<file path="src/rtl/sb_pkg.sv">
// Shared definitions for the store buffer: DataMemory size codes and the queued-store record.
package sb_pkg;

  localparam logic [2:0] DM_WORD  = 3'b000;
  localparam logic [2:0] DM_BYTE  = 3'b001;
  localparam logic [2:0] DM_HALF  = 3'b010;
  localparam logic [2:0] DM_BYTEU = 3'b100;
  localparam logic [2:0] DM_HALFU = 3'b101;

  localparam int SB_AW = 32;
  localparam int SB_DW = 32;

  typedef struct packed {
    logic [SB_AW-1:0] addr;
    logic [SB_DW-1:0] data;
    logic [2:0]       ctrl;
  } sb_entry_t;

endpackage

</file>
<file path="src/rtl/store_buf_fifo.sv">
// Entry storage for the store buffer: circular queue with per-entry valid bits,
// read/write pointers and an occupancy count.
module store_buf_fifo #(
  parameter int DEPTH = 4,
  parameter int AW    = 32,
  parameter int DW    = 32
) (
  input  logic                             clk,
  input  logic                             rst_n,
  input  logic                             push,
  input  logic [AW-1:0]                    push_addr,
  input  logic [DW-1:0]                    push_data,
  input  logic [2:0]                       push_ctrl,
  input  logic                             pop,
  output logic [AW-1:0]                    head_addr,
  output logic [DW-1:0]                    head_data,
  output logic [2:0]                       head_ctrl,
  output logic [DEPTH-1:0]                 ent_valid,
  output logic [DEPTH-1:0][AW-1:0]         ent_addr,
  output logic [$clog2(DEPTH):0]           count,
  output logic                             full,
  output logic                             empty
);

  localparam int PW = $clog2(DEPTH);
  localparam int CW = PW + 1;

  logic [PW-1:0]             wr_ptr_q, wr_ptr_d;
  logic [PW-1:0]             rd_ptr_q, rd_ptr_d;
  logic [CW-1:0]             count_q, count_d;
  logic [DEPTH-1:0]          valid_q, valid_d;
  logic [DEPTH-1:0][AW-1:0]  addr_q, addr_d;
  logic [DEPTH-1:0][DW-1:0]  data_q, data_d;
  logic [DEPTH-1:0][2:0]     ctrl_q, ctrl_d;

  // Push and pop never target the same slot: that only happens when full
  // (push blocked) or empty (pop blocked).
  always_comb begin
    wr_ptr_d = wr_ptr_q;
    rd_ptr_d = rd_ptr_q;
    valid_d  = valid_q;
    addr_d   = addr_q;
    data_d   = data_q;
    ctrl_d   = ctrl_q;
    if (pop) begin
      valid_d[rd_ptr_q] = 1'b0;
      rd_ptr_d          = rd_ptr_q + 1'b1;
    end
    if (push) begin
      valid_d[wr_ptr_q] = 1'b1;
      addr_d[wr_ptr_q]  = push_addr;
      data_d[wr_ptr_q]  = push_data;
      ctrl_d[wr_ptr_q]  = push_ctrl;
      wr_ptr_d          = wr_ptr_q + 1'b1;
    end
    count_d = count_q + CW'(push) - CW'(pop);
  end

  always_ff @(posedge clk or negedge rst_n) begin
    if (!rst_n) begin
      wr_ptr_q <= '0;
      rd_ptr_q <= '0;
      count_q  <= '0;
      valid_q  <= '0;
    end else begin
      wr_ptr_q <= wr_ptr_d;
      rd_ptr_q <= rd_ptr_d;
      count_q  <= count_d;
      valid_q  <= valid_d;
    end
  end

  // Payload needs no reset: it is only observed through a set valid bit.
  always_ff @(posedge clk) begin
    addr_q <= addr_d;
    data_q <= data_d;
    ctrl_q <= ctrl_d;
  end

  assign head_addr = addr_q[rd_ptr_q];
  assign head_data = data_q[rd_ptr_q];
  assign head_ctrl = ctrl_q[rd_ptr_q];
  assign ent_valid = valid_q;
  assign ent_addr  = addr_q;
  assign count     = count_q;
  assign full      = (count_q == CW'(DEPTH));
  assign empty     = (count_q == '0);

endmodule

</file>
<file path="src/rtl/store_buffer.sv">
// Posted-write store buffer in front of DataMemory: word-granular RAW stall, drains on load-free cycles.
// Optional STORE_BUF_STATS_EN adds saturating stall_cnt / drain_cnt outputs.
module store_buffer
  import sb_pkg::*;
#(
  parameter int DEPTH = 4,
  parameter int AW    = 32,
  parameter int DW    = 32
) (
  input  logic                   clk,
  input  logic                   rst_n,
  input  logic                   st_valid,
  output logic                   st_ready,
  input  logic [AW-1:0]          st_addr,
  input  logic [DW-1:0]          st_data,
  input  logic [2:0]             st_ctrl,
  input  logic                   ld_valid,
  input  logic [AW-1:0]          ld_addr,
  input  logic [2:0]             ld_ctrl,
  output logic                   ld_stall,
  output logic [$clog2(DEPTH):0] count,
  output logic                   DMWr,
  output logic [2:0]             DMCtrl,
  output logic [AW-1:0]          Address,
  output logic [DW-1:0]          DataWr
`ifdef STORE_BUF_STATS_EN
  ,
  output logic [15:0]            stall_cnt,
  output logic [15:0]            drain_cnt
`endif
);

  // Handshake: a store transfers at a rising edge where st_valid && st_ready;
  // a load is accepted in any cycle where ld_valid && !ld_stall, otherwise the
  // core holds it unchanged and retries next cycle.

  logic                     push, pop, full, empty;
  logic [AW-1:0]            head_addr;
  logic [DW-1:0]            head_data;
  logic [2:0]               head_ctrl;
  logic [DEPTH-1:0]         ent_valid;
  logic [DEPTH-1:0][AW-1:0] ent_addr;
  logic [DEPTH-1:0]         match;
  logic                     hazard, drain;

  store_buf_fifo #(.DEPTH(DEPTH), .AW(AW), .DW(DW)) u_fifo (
    .clk       (clk),
    .rst_n     (rst_n),
    .push      (push),
    .push_addr (st_addr),
    .push_data (st_data),
    .push_ctrl (st_ctrl),
    .pop       (pop),
    .head_addr (head_addr),
    .head_data (head_data),
    .head_ctrl (head_ctrl),
    .ent_valid (ent_valid),
    .ent_addr  (ent_addr),
    .count     (count),
    .full      (full),
    .empty     (empty)
  );

  // Word-granular overlap against queued entries only.
  always_comb begin
    match = '0;
    for (int i = 0; i < DEPTH; i++) begin
      match[i] = ent_valid[i] && (ent_addr[i][AW-1:2] == ld_addr[AW-1:2]);
    end
  end

  assign hazard   = ld_valid && (|match);
  assign drain    = rst_n && !empty && (!ld_valid || hazard);
  assign push     = st_valid && !full;
  assign pop      = drain;
  assign st_ready = !full;
  assign ld_stall = rst_n && hazard;

  always_comb begin
    DMWr    = 1'b0;
    DMCtrl  = DM_WORD;
    Address = '0;
    DataWr  = '0;
    if (drain) begin
      DMWr    = 1'b1;
      DMCtrl  = head_ctrl;
      Address = head_addr;
      DataWr  = head_data;
    end else if (rst_n && ld_valid) begin
      DMCtrl  = ld_ctrl;
      Address = ld_addr;
    end
  end

`ifdef STORE_BUF_STATS_EN
  logic [15:0] stall_cnt_q, stall_cnt_d;
  logic [15:0] drain_cnt_q, drain_cnt_d;

  always_comb begin
    stall_cnt_d = stall_cnt_q;
    drain_cnt_d = drain_cnt_q;
    if (ld_stall && (stall_cnt_q != 16'hFFFF)) stall_cnt_d = stall_cnt_q + 16'd1;
    if (drain && (drain_cnt_q != 16'hFFFF))    drain_cnt_d = drain_cnt_q + 16'd1;
  end

  always_ff @(posedge clk or negedge rst_n) begin
    if (!rst_n) begin
      stall_cnt_q <= '0;
      drain_cnt_q <= '0;
    end else begin
      stall_cnt_q <= stall_cnt_d;
      drain_cnt_q <= drain_cnt_d;
    end
  end

  assign stall_cnt = stall_cnt_q;
  assign drain_cnt = drain_cnt_q;
`endif

endmodule

</file>
<file path="config.mk">
export PLATFORM = ihp-sg13g2
export DESIGN_NAME = store_buffer
export DESIGN_NICKNAME = d
export VERILOG_FILES = /design/src/rtl/sb_pkg.sv /design/src/rtl/store_buf_fifo.sv /design/src/rtl/store_buffer.sv
export SDC_FILE = /design/constraint.sdc
export NUM_CORES = 1
export LEC_CHECK = 0
export ABC_CLOCK_PERIOD_IN_PS = 2000
export BUFFER_PORTS_ARGS = -buffer_cell sg13g2_buf_4
export CAP_MARGIN = 25
export CORE_MARGIN = 30
export CORE_UTILIZATION = 29
export DETAILED_ROUTE_END_ITERATION = 8
export PLACE_DENSITY_LB_ADDON = 0.05
export SYNTH_ARGS = -nofsm -noshare
export SYNTH_HDL_FRONTEND = slang
export SYNTH_SLANG_ARGS = --single-unit
</file>
<file path="constraint.sdc">
create_clock -name clk -period 2 [get_ports clk]
set_clock_uncertainty 0.2 [all_clocks]
set_input_delay 0.4 -clock clk [delete_from_list [all_inputs] [get_ports clk]]
set_output_delay 0.4 -clock clk [all_outputs]
set_load 0.01 [all_outputs]
</file>
Yosys cells after proc, flatten, opt, wreduce, memory -nomap -nowiden
Index checks and enable logic that the tools add are counted.
{"block": "op_classes", "add_sub_neg": 4, "order_cmp": 4, "eq_ne": 5, "n_mux": 25, "bitwise_logic": 3, "reduce_logical": 18}
{"op": "$bwmux W128", "n": 2}
{"op": "$mux W32", "n": 6}
{"op": "$bmux W32 S2", "n": 2}
{"op": "$eq A30 B30 Y1", "n": 4}
{"op": "$demux W32 S2", "n": 1}
{"op": "$bwmux W12", "n": 1}
{"op": "$logic_and A1 B1 Y1", "n": 12}
{"op": "$mux W3", "n": 4}
{"op": "$mux W4", "n": 2}
{"op": "$bmux W3 S2", "n": 1}
{"op": "$demux W3 S2", "n": 1}
{"op": "$lt A2 B3 Y1 const B", "n": 2}
{"op": "$add A2 B1 Y2 const B", "n": 2}
{"op": "$and A4 B4 Y4", "n": 1}
{"op": "$demux W1 S2", "n": 2}
{"op": "$ge A2 B1 Y1 const B", "n": 2}
{"op": "$not A4 Y4", "n": 1}
{"op": "$or A4 B4 Y4", "n": 1}
{"op": "$reduce_or A4 Y1", "n": 1}
{"op": "$add A3 B1 Y3", "n": 1}
{"op": "$eq A3 B3 Y1 const B", "n": 1}
{"op": "$logic_not A1 Y1", "n": 3}
{"op": "$logic_not A3 Y1", "n": 1}
{"op": "$mux W1", "n": 3}
{"op": "2 further kinds", "n": 2}
{"block": "totals", "register_bits": 279, "output_inout_bits": 73, "word_cells": 75}

Longest topological paths before layout
Gate-level depths: netlist (run 1).
{"block": "logic_depth", "word_depth": 9, "ltp_mapped": 12, "ltp_nobuf": 8}

Cells and area by module
Synthesis (run 1) repeated with hierarchy kept, for this count alone.
{"block": "unflattened", "hier_cells": 1054, "area_unflattened_um2": 27030.8}
{"mod": "store_buf_fifo", "n_inst": 1, "cells_each": 701, "area_each_um2": 22377.0, "seq_area_each_um2": 13667.9}
{"mod": "store_buffer", "n_inst": 1, "cells_each": 353, "area_each_um2": 4653.9, "seq_area_each_um2": 0.0}

Worst setup path before layout (run 1)
OpenSTA, ideal clock, no wires.
{"block": "synth_path", "path_type": "input to output", "startpoint": "input port ld_addr[7]", "endpoint": "output port Address[10]", "arrival_time_ns": 1.491, "slack_ns": -0.091, "cell_stages": 12, "path_buffers": 4, "path_cell_list": "buf_4 > xnor2_1 > nand4_1 > nor4_1 > a22oi_1 > nand3_1 > nand3_1 > buf_4 > buf_8 > buf_4 > nand3_1 > nand2_1"}
{"block": "synth_via", "elab_chain_cells": 7, "word_cells_on_any_way": 13, "classes_between": "eq/ne (4); mux (1); reduce/logical (8)"}
{"item": "from (decl)", "line_no": "store_buffer.sv:18", "text": "input logic [AW-1:0] ld_addr,"}
{"item": "$eq A30 B30 Y1", "line_no": "store_buffer.sv:68", "text": "match[i] = ent_valid[i] && (ent_addr[i][AW-1:2] == ld_addr[AW-1:2]);"}
{"item": "$logic_and A1 B1 Y1", "line_no": "store_buffer.sv:68"}
{"item": "$reduce_or A4 Y1 *", "line_no": "store_buffer.sv:72", "text": "assign hazard = ld_valid && (|match);"}
{"item": "$logic_and A1 B1 Y1 *", "line_no": "store_buffer.sv:72"}
{"item": "$logic_or A1 B1 Y1 *", "line_no": "store_buffer.sv:73", "text": "assign drain = rst_n && !empty && (!ld_valid || hazard);"}
{"item": "$logic_and A1 B1 Y1 *", "line_no": "store_buffer.sv:73"}
{"item": "$mux W32 *", "line_no": "store_buffer.sv:84", "text": "if (drain) begin"}
{"item": "to (decl)", "line_no": "store_buffer.sv:24", "text": "output logic [AW-1:0] Address,"}
Every way passes the cells marked *; elsewhere a longest branch is shown, timed or not.

Worst setup path after layout (run 1)
{"block": "layout_path", "startpoint": "input port ld_addr[12]", "endpoint": "output port Address[7]"}
Same word-level chain as after synthesis.

==> impl_metrics.json, run 1 <==
{
  "status": "finished with violations",
  "violations": "setup timing",
  "cts.clk_slew.worst_paths_ps": 20,
  "crit_fanout": 7,
  "dp_cells": 1705,
  "drive_gt1_share_pct": 22.4,
  "crit_start": "ld_addr[12]",
  "cp_slowest_stage_delay_ps": 190,
  "slew_viol_final": 0,
  "clk_latency_ps": 270,
  "drv_cap": 0,
  "worst_slack_ps": -587,
  "critPathTopFamily": "simple AND/OR/NAND/NOR gates",
  "overflow": 0,
  "fmax_mhz": 387,
  "drt_first_pass_iters": 4,
  "finalHoldViolCount": 0,
  "drt_iter0_drc": 276,
  "grt_start_max_net_pins": 9,
  "wl_um": 65100,
  "path_cells": "buf_4 -> buf_2 -> xnor2_1 -> nand4_1 -> nor4_1 -> a22oi_1 -> nand3_1 -> nand3_1 -> buf_8 -> buf_4 -> buf_2 -> nand3_1 -> nand2_1 -> buf_4",
  "worst_pin_slew_ps": 293,
  "grtUsagemetal2_pct": 13.8,
  "cts_tree": "done",
  "min_path_type": "register to register",
  "io_pins": 179,
  "start_util_pct": 29.3,
  "post-route-drc-count": 0,
  "synthTopCellsByCount": "dfrbpq_1 (279), mux2_1 (271), xnor2_1 (125), mux4_1 (67), nand3_1 (42)",
  "fillCellCount": 5489,
  "r2r_start": "u_fifo.ent_addr[86]",
  "synth_area_um2": 26300,
  "dp_hpwl_um": 52400,
  "setup_violations": 69,
  "ff_latch_area_um2": 13700,
  "crit_type": "input pin to primary output",
  "placed_area_um2": 32200,
  "syn_area_per_cell_um2": 24.8,
  "viasPerCell": 5.41,
  "io_buffer_count": 178,
  "slew_headroom_pct": 88.3,
  "hold_slack_ps": 114,
  "hold_start": "u_fifo.data_q[2]",
  "tapCellCount": 0,
  "fin_crit_ps": 2590,
  "synth_top_area_share_pct": 52.0,
  "num_antenna_cells": 0,
  "core.rowCount": 79,
  "cp.required_ps": 1400,
  "synth_seq_area_share_pct": 52.0,
  "postLayoutCellArea_um2": 35300,
  "rsz0062_at_grt": "yes",
  "p_leak_uw": 3.66,
  "grt-busiest-layer": "Metal2",
  "die_h_um": 361,
  "power_density_nw_per_um2": 776,
  "wire_per_inst_um": 37.0,
  "htreeDepth": 3,
  "grt_pass1_vias": 11100,
  "critPathLaunchType": "input pin",
  "crit_end": "Address[7]",
  "globalRoutemetal3Util_pct": 12.2,
  "vias": 9522,
  "arrival_ps": 1990,
  "end_kind": "primary output",
  "gp_congestion": 0.529,
  "reg2regPathDepth": 10,
  "clock_path_buffers": 3,
  "area.growth.synth_to_final_pct": 34.3,
  "die_width_um": 361,
  "stdcell_count": 1760,
  "crit_buf_inv": 6,
  "synth_most_common_cell": "dfrbpq_1",
  "grt_pass1_wl_um": 92900,
  "synth_top_area_cell": "dfrbpq_1",
  "cts_sinks": 279,
  "peakVddDrop_uv": 11000,
  "antenna_found_initial": 0,
  "r2r_slack_ps": 90,
  "grt.total_usage_pct": 6.46,
  "synth_flop_cell": "dfrbpq_1",
  "die-area_um2": 130000,
  "synth_area_leaders": "dfrbpq_1 (52%), mux2_1 (19%), mux4_1 (9.7%), xnor2_1 (6.9%), buf_8 (2.4%)",
  "netlist_instances": 1060,
  "ctsHoldBuffers": 0,
  "layout.nets": 1862,
  "synth.distinct_cells": 29,
  "drv_fanout": 0,
  "multi_input_area_um2": 11500,
  "r2r_end": "u_fifo.count[0]",
  "grtUsagemetal4_pct": 0,
  "antenna_left": 0,
  "clockRootBuffer": "buf_16",
  "path_depth": 14,
  "worst_path_max_delay_cell": "xnor2_1",
  "yosysWarningCount": 1,
  "ys_seq_elements": 279,
  "core-area_um2": 89700,
  "numCtsBuffers": 44,
  "period_share_pct": 129
}
==> worst register-to-register path, stage by stage, from the launching register on <==
cell and delay [ps]:
dfrbpq_1 180, xnor2_1 90, buf_2 110, nand4_1 260, nor4_2 200, a22oi_1 100, nand3_1 80, buf_1 160
nand2_2 150, mux2_1 180, xnor2_1 80
==> sequential cells by signal, indices dropped and copies added, names as in the netlist <==
signal,flops
u_fifo.ent_valid,4
u_fifo.count,3
u_fifo.wr_ptr_q,2
u_fifo.ent_addr,128
u_fifo.ctrl_q,12
u_fifo.data_q,128
u_fifo.rd_ptr_q,2
==> layout make-up <==
class	count	share of cell area, %
Tie cell	268	5.51
Timing Repair Buffer	479	16.8
Clock inverter	1	0.0154
Sequential cell	279	38.8
Inverter	6	0.129
Multi-Input combinational cell	678	32.5
Clock buffer	49	6.30
==> worst min path at each step <==
stage,cells past startpoint,slack [ps],endpoint
final,1,110,u_fifo.data_q[2]
after global routing,2,80,u_fifo.ent_addr[115]
after CTS,2,70,u_fifo.data_q[66]
after detailed placement,1,100,u_fifo.wr_ptr_q[1]
after global placement,1,100,u_fifo.wr_ptr_q[0]
after floorplan,2,80,u_fifo.ent_valid[3]
==> per-stage QoR <==
| step | power (µW) | TNS, ps | util (%) | setup slack (ps) |
|---|---|---|---|---|
| after detailed placement | 21800 | -49500 | 35.8 | -740 |
| after floorplan | 18300 | -2700 | - | -49.7 |
| after global routing | 28700 | -45810 | 39.3 | -720 |
| after global placement | 21900 | -47340 | 35.8 | -707 |
| after CTS | 27500 | -39170 | 38.7 | -622 |
| final | 27400 | -37180 | 39.3 | -587 |
==> power breakdown <==
group / switching, µW / total [µW] / internal, µW
clock: 1830 / 5400 / 3560
combinational: 3630 / 9530 / 5900
sequential: 995 / 12400 / 11400
total: 6450 / 27400 / 20900
==> timing repair <==
item                       CTS  global route
setup buffers               16             5
cloned                       0             0
setup endpoints to repair   73            96
pin swaps                   14            29
resized for setup           48            61
==> cell families (layout without fill, tap and decap cells) <==
group / Yosys count / in the layout / synth area share, %
other cells: 1 / 268 / 0.0276
compound gates: 11 / 11 / 0.442
xor+xnor: 125 / 125 / 6.91
buf+inv: 102 / 535 / 5.12
flops: 279 / 279 / 52.0
mux: 338 / 338 / 28.4
simple gates: 204 / 204 / 7.04
==> routing by layer <==
layer	up-vias	wire [µm]
Metal5	-	0
Metal3	22	33700
Metal4	0	190
Metal1	5212	-
Metal2	4288	31200
==> cell usage in the layout, fill, tap and decap left out, types with 36 or more instances in the layout <==
cell type,count
buf_2,65
buf_4,173
nand3_1,42
buf_8,49
mux2_1,271
nand2b_1,36
xnor2_1,125
dfrbpq_1,277
buf_1,185
buf_16,56
tiehi,268
mux4_1,67
Power figures use the tool's default switching activity.
==> run 2: changes to the inputs <==
- CORE_UTILIZATION: 29 -> 50
==> run 2 against run 1 <==
Effect of this change:
- the run still ends with setup timing unresolved
- non-clock buffer count shrank 16
- register-to-register slack lost 170 ps
- sequential power is essentially flat
- cell count shrank 0.91%
- cell area shrank 0.91%
- core utilization grew 28 points
- die area shrank 36%
- via count grew 2.4%
- combinational power shrank 2%
==> impl_metrics.json, run 2 (same netlist as run 1, synthesis figures left out) <==
{
  "worstHoldEndpoint": "u_fifo.ent_addr[125]",
  "grt_pass1_vias": 11100,
  "critPathLaunchType": "input pin",
  "total_power_uw": 26700,
  "worst_slack_ps": -637,
  "drv_fanout": 0,
  "tapCellCount": 0,
  "min_path_type": "input pin to register",
  "path_cells": "buf_4 -> xnor2_1 -> nand4_1 -> nor4_1 -> a22oi_1 -> nand3_1 -> nand3_1 -> buf_4 -> buf_16 -> buf_1 -> buf_8 -> nand2b_1 -> nand2_1 -> buf_4",
  "start_util_pct": 50.6,
  "io_pins": 179,
  "clock_path_buffers": 3,
  "ctsHoldBuffers": 0,
  "multi_input_area_um2": 11400,
  "num_antenna_cells": 0,
  "rsz0062_at_grt": "yes",
  "io_buffer_count": 178,
  "fin_crit_ps": 2640,
  "htreeDepth": 3,
  "overflow": 0,
  "worst_path_max_delay_cell": "nand4_1",
  "ff_latch_area_um2": 13700,
  "drv_cap": 0,
  "p_leak_uw": 1.36,
  "fmax_mhz": 379,
  "period_share_pct": 132,
  "crit_type": "input pin to primary output",
  "die_h_um": 289,
  "drive_gt1_share_pct": 21.7,
  "die-area_um2": 83600,
  "r2r_end": "u_fifo.ent_valid[0]",
  "wire_per_inst_um": 32.6,
  "area.growth.synth_to_final_pct": 33.0,
  "r2r_slack_ps": -80,
  "layout_common_cells": "dfrbpq_1 (277), mux2_1 (271), tiehi (268)",
  "cts_sinks": 279,
  "die_width_um": 289,
  "power_density_nw_per_um2": 765,
  "status": "finished with violations",
  "finalHoldViolCount": 0,
  "cp_slowest_stage_delay_ps": 270,
  "hold_start": "st_addr[29]",
  "antenna_found_initial": 0,
  "cp.required_ps": 1400,
  "vias": 9751,
  "layout_commonest_cell": "dfrbpq_1",
  "end_kind": "primary output",
  "slew_viol_final": 0,
  "layout.nets": 1846,
  "violations": "setup timing",
  "whs_path_depth": 2,
  "crit_fanout": 8,
  "wl_um": 56900,
  "arrival_ps": 2040,
  "slew_headroom_pct": 87.6,
  "core-area_um2": 51900,
  "hold_slack_ps": 91.9,
  "cts.clk_slew.worst_paths_ps": 30,
  "r2r_start": "u_fifo.ent_addr[37]",
  "grt_start_max_net_pins": 9,
  "path_common_cell": "buf_4",
  "post-route-drc-count": 0,
  "peakVddDrop_uv": 10700,
  "clk_latency_ps": 310,
  "core.rowCount": 60,
  "fillCellCount": 2325,
  "grt.total_usage_pct": 8.76,
  "cts_tree": "done",
  "numCtsBuffers": 44,
  "drt_first_pass_iters": 4,
  "reg2regPathDepth": 12,
  "gp_congestion": 0.528,
  "worst_pin_slew_ps": 312,
  "antenna_left": 0,
  "drt_iter0_drc": 356,
  "dp_hpwl_um": 45700,
  "grt_pass1_wl_um": 84100,
  "clockRootBuffer": "buf_8",
  "setup_violations": 70,
  "viasPerCell": 5.59
}
==> run 2: cell types whose count changed in the layout (fill, tap and decap cells not counted), sizes merged <==
| cell | previous run | this run |
|---|---|---|
| buf | 528 | 512 |
==> run 2: repair_timing <==
| action | 4_1_cts | 5_1_grt |
|---|---|---|
| endpoints found under the hold margin | 0 | 0 |
| resized for setup | 54 | 59 |
| gates cloned | 0 | 0 |
| setup buffers | 14 | 15 |
| setup endpoints to repair | 71 | 77 |
| pin swaps | 15 | 12 |
==> run 2: how the worst max path moves through the flow <==
stage	start	end	slack, ps	cells past startpoint
floorplan	ld_addr[4]	Address[10]	-50	12
global placement	ld_addr[5]	Address[24]	-600	13
detailed placement	ld_addr[5]	Address[6]	-610	13
CTS	u_fifo.ent_addr[51]	Address[15]	-560	14
global route	u_fifo.ent_addr[25]	DMCtrl[1]	-750	13
finish	ld_addr[5]	Address[27]	-640	14
==> run 2: report_power, final <==
group	switching [µW]	internal, µW
registers	1030	11400
logic	3470	5890
clock network	1680	3230
==> run 2: worst max-delay path, delay by kind of cell <==
| kind | cells | cell delay, ps |
|---|---|---|
| and+or+nand+nor | 6 | 770 |
| buffers and inverters | 6 | 560 |
| xor gates and xnor gates | 1 | 180 |
| AOI/OAI and AO/OA | 1 | 130 |
==> run 2: routing by layer <==
| metal | routed length, µm | track usage, % | vias up |
|---|---|---|---|
| Metal3 | 24000 | 13.7 | 92 |
| Metal5 | 0 | 0 | - |
| Metal2 | 32100 | 22.1 | 4464 |
| Metal4 | 838 | 0.172 | 0 |
| Metal1 | - | - | 5195 |
==> run 2: stage by stage <==
| stage | TNS, ps | setup slack, ps | util [%] | instance area (µm²) | instances |
|---|---|---|---|---|---|
| finish | -38700 | -637 | 67.3 | 35000 | 1744 |
| floorplan | -2700 | -49.7 | - | 28400 | 1327 |
| detailed placement | -39150 | -610 | 61.5 | 32000 | 1681 |
| CTS | -38830 | -564 | 66.5 | 34500 | 1744 |
| global route | -47020 | -747 | 67.3 | 35000 | 1744 |
| global placement | -39370 | -602 | 61.5 | 32000 | 1681 |
==> run 2: final cells by class <==
type	instances	share of cell area (%)
sequential	279	39.1
multi-input combinational	678	32.7
timing repair buffer	463	16.6
clock buffer	49	5.80
tie	268	5.56
inverter	6	0.130
clock inverter	1	0.0156
==> run 3: changes to the inputs <==
- ABC_AREA: unset -> 1
==> run 3 against run 2 <==
Effect of this change:
- the flow still finishes with violations (setup timing)
- synthesized cell count increased by 82%
- hold slack lost 4.8 ps
- core utilization up 1.6 points
- power is 1.9% lower
- clock power barely moved
- sequential share of layout area is 4.2 points lower
- cell area grew 12%
- first-iteration DRC count increased to 3.2 times the previous value
- count of clock-buffer cells in the layout did not move
- largest power group unchanged
- maximum frequency up 2.1%
- non-clock buffer count increased by 287
- global-route usage up 2.7 points
- critical endpoint is now Address[25]
==> impl_metrics.json, run 3 <==
{
  "dp_worst_setup_slack_ps": -622,
  "core-area_um2": 56900,
  "layout_common_cells": "buf_1 (480), nand2_1 (403), o21ai_1 (345)",
  "num_antenna_cells": 0,
  "overflow": 0,
  "ys_seq_elements": 279,
  "synth_comb_area_leader": "simple AND/OR/NAND/NOR gates",
  "synth-simple-area-share_pct": 23.2,
  "slew_headroom_pct": 89.7,
  "synth_most_common_cell": "nand2_1",
  "synth_seq_area_share_pct": 47.6,
  "layout.nets": 2964,
  "cts_tree": "done",
  "period_share_pct": 129,
  "cts_sinks": 279,
  "vias": 16400,
  "clock_path_buffers": 3,
  "r2r_start": "u_fifo.ent_addr[50]",
  "worst_slack_ps": -584,
  "viasPerCell": 5.74,
  "grt.total_usage_pct": 11.4,
  "reg2regPathDepth": 20,
  "drv_fanout": 0,
  "total_power_uw": 26200,
  "worst_pin_slew_ps": 258,
  "drt_first_pass_iters": 5,
  "numCtsBuffers": 44,
  "fmax_mhz": 387,
  "core.rowCount": 63,
  "die-area_um2": 89800,
  "peakVddDrop_uv": 12900,
  "ctsHoldBuffers": 0,
  "violations": "setup timing",
  "crit_fanout": 7,
  "gp_congestion": 0.630,
  "antenna_left": 0,
  "htreeDepth": 3,
  "muxShareOfSynthArea_pct": 0,
  "layout_commonest_cell": "buf_1",
  "tapCellCount": 0,
  "slew_viol_final": 0,
  "wl_um": 79900,
  "fin_crit_ps": 2580,
  "syn_area_per_cell_um2": 14.9,
  "start_util_pct": 50.5,
  "synth.distinct_cells": 33,
  "setup_violations": 72,
  "whs_path_depth": 2,
  "r2r_end": "u_fifo.count[1]",
  "synthTopCellsByCount": "nand2_1 (416), o21ai_1 (345), dfrbpq_1 (279), inv_1 (131), a22oi_1 (128)",
  "netlist_instances": 1927,
  "utilization_pct": 68.9,
  "r2r_slack_ps": -260,
  "drt_iter0_drc": 1133,
  "synth_area_leaders": "dfrbpq_1 (48%), o21ai_1 (11%), nand2_1 (11%), a22oi_1 (4.8%), nand2_2 (3.0%)",
  "p_leak_uw": 1.38,
  "fillCellCount": 2860,
  "arrival_ps": 1980,
  "hold_start": "u_fifo.data_q[58]",
  "synth-compound-area-share_pct": 17.2,
  "cts.clk_slew.worst_paths_ps": 30,
  "wire_per_inst_um": 27.9,
  "status": "finished with violations",
  "clockRootBuffer": "buf_8",
  "rsz0062_at_grt": "yes",
  "worstHoldEndpoint": "u_fifo.data_q[58]",
  "die_width_um": 300,
  "clk_latency_ps": 310,
  "postLayoutCellArea_um2": 39200,
  "post-route-drc-count": 0,
  "area.growth.synth_to_final_pct": 36.6,
  "crit_type": "input pin to primary output",
  "synth_xor_area_share_pct": 2.38,
  "synth_area_um2": 28700,
  "io_pins": 179,
  "power_density_nw_per_um2": 668,
  "grt_pass1_vias": 16100,
  "grt_pass1_wl_um": 118000,
  "drv_cap": 0,
  "synth_flop_cell": "dfrbpq_1",
  "dp_hpwl_um": 66300,
  "critPathLaunchType": "input pin",
  "yosysWarningCount": 1,
  "cp.required_ps": 1400,
  "drive_gt1_share_pct": 19.3,
  "min_path_type": "register to register",
  "synth_top_area_cell": "dfrbpq_1",
  "placed_area_um2": 36100,
  "finalHoldViolCount": 0,
  "io_buffer_count": 178,
  "die_h_um": 300,
  "hold_slack_ps": 87.1,
  "antenna_found_initial": 0,
  "end_kind": "primary output",
  "grt_start_max_net_pins": 9,
  "synth_top_area_share_pct": 47.6
}
-- run 3: cell types whose count changed after synthesis, sizes merged, moves of 96 or more --
| cell | change |
|---|---|
| a22oi | +126 |
| inv | +154 |
| mux2 | -271 |
| nand2 | +455 |
| nor2 | +96 |
| o21ai | +343 |
| xnor2 | -104 |
-- run 3: how the worst max path moves through the flow --
stage | start | to | slack (ps) | depth (start not counted)
floorplan | ld_addr[4] | DataWr[12] | -6 | 14
global placement | ld_addr[11] | Address[23] | -590 | 18
detailed placement | ld_addr[11] | Address[25] | -620 | 18
CTS | u_fifo.ent_addr[8] | Address[25] | -550 | 16
global route | u_fifo.ent_addr[8] | Address[25] | -760 | 17
finish | ld_addr[2] | Address[25] | -580 | 18
-- run 3: power breakdown --
part / internal, µW / total (µW) / switching (µW)
registers: 11100 / 12300 / 1160
logic: 3840 / 9010 / 5170
clock network: 3220 / 4920 / 1700
total: 18200 / 26200 / 8030
-- run 3: kinds of logic (layout without fill, tap and decap cells) --
kind of cell | after synthesis | after routing
and+or+nand+nor | 791 | 791
AOI/OAI and AO/OA | 517 | 517
buffers and inverters | 292 | 960
DFF | 279 | 279
xor gates and xnor gates | 47 | 47
other | 1 | 268
-- run 3: final cells by class --
class                      instances  area, µm²  area share (%)
tie                              268       1950            4.96
multi-input combinational       1355      12500            32.0
sequential                       279      13700            34.9
clock inverter                     1       5.44          0.0139
timing repair buffer             750       7890            20.1
clock buffer                      49       2030            5.16
inverter                         160       1120            2.86
-- run 3: what timing repair did --
| action | CTS | global route |
|---|---|---|
| hold endpoints to repair | 0 | 0 |
| endpoints found under the setup margin | 69 | 74 |
| setup buffers | 38 | 9 |
| pin swaps | 43 | 29 |
| resized for setup | 90 | 33 |
-- run 3: per-layer routing --
metal | up-vias | GRT usage, % | wire, µm
Metal1 | 8237 | - | -
Metal2 | 7493 | 28.8 | 40300
Metal3 | 693 | 17.2 | 33200
Metal4 | 12 | 0.952 | 6370
Metal5 | - | 0 | 59
-- run 3: worst max-delay path: stages --
cell and delay [ps]:
buf_4 80, buf_1 90, nand2_1 100, nand2_1 70
nor2_1 80, nand2_2 60, nor2_2 80, nand2_2 70
nor2_2 50, nor2_1 40, nand3_1 70, buf_1 80
nand3_1 130, buf_8 150, buf_16 90, buf_16 70
o21ai_1 120, buf_4 130
-- run 3: through the flow --
step,TNS (ps),cells
floorplan,-94.8,2194
global placement,-35700,2783
detailed placement,-36710,2783
CTS,-35920,2864
global route,-50500,2862
finish,-37420,2862
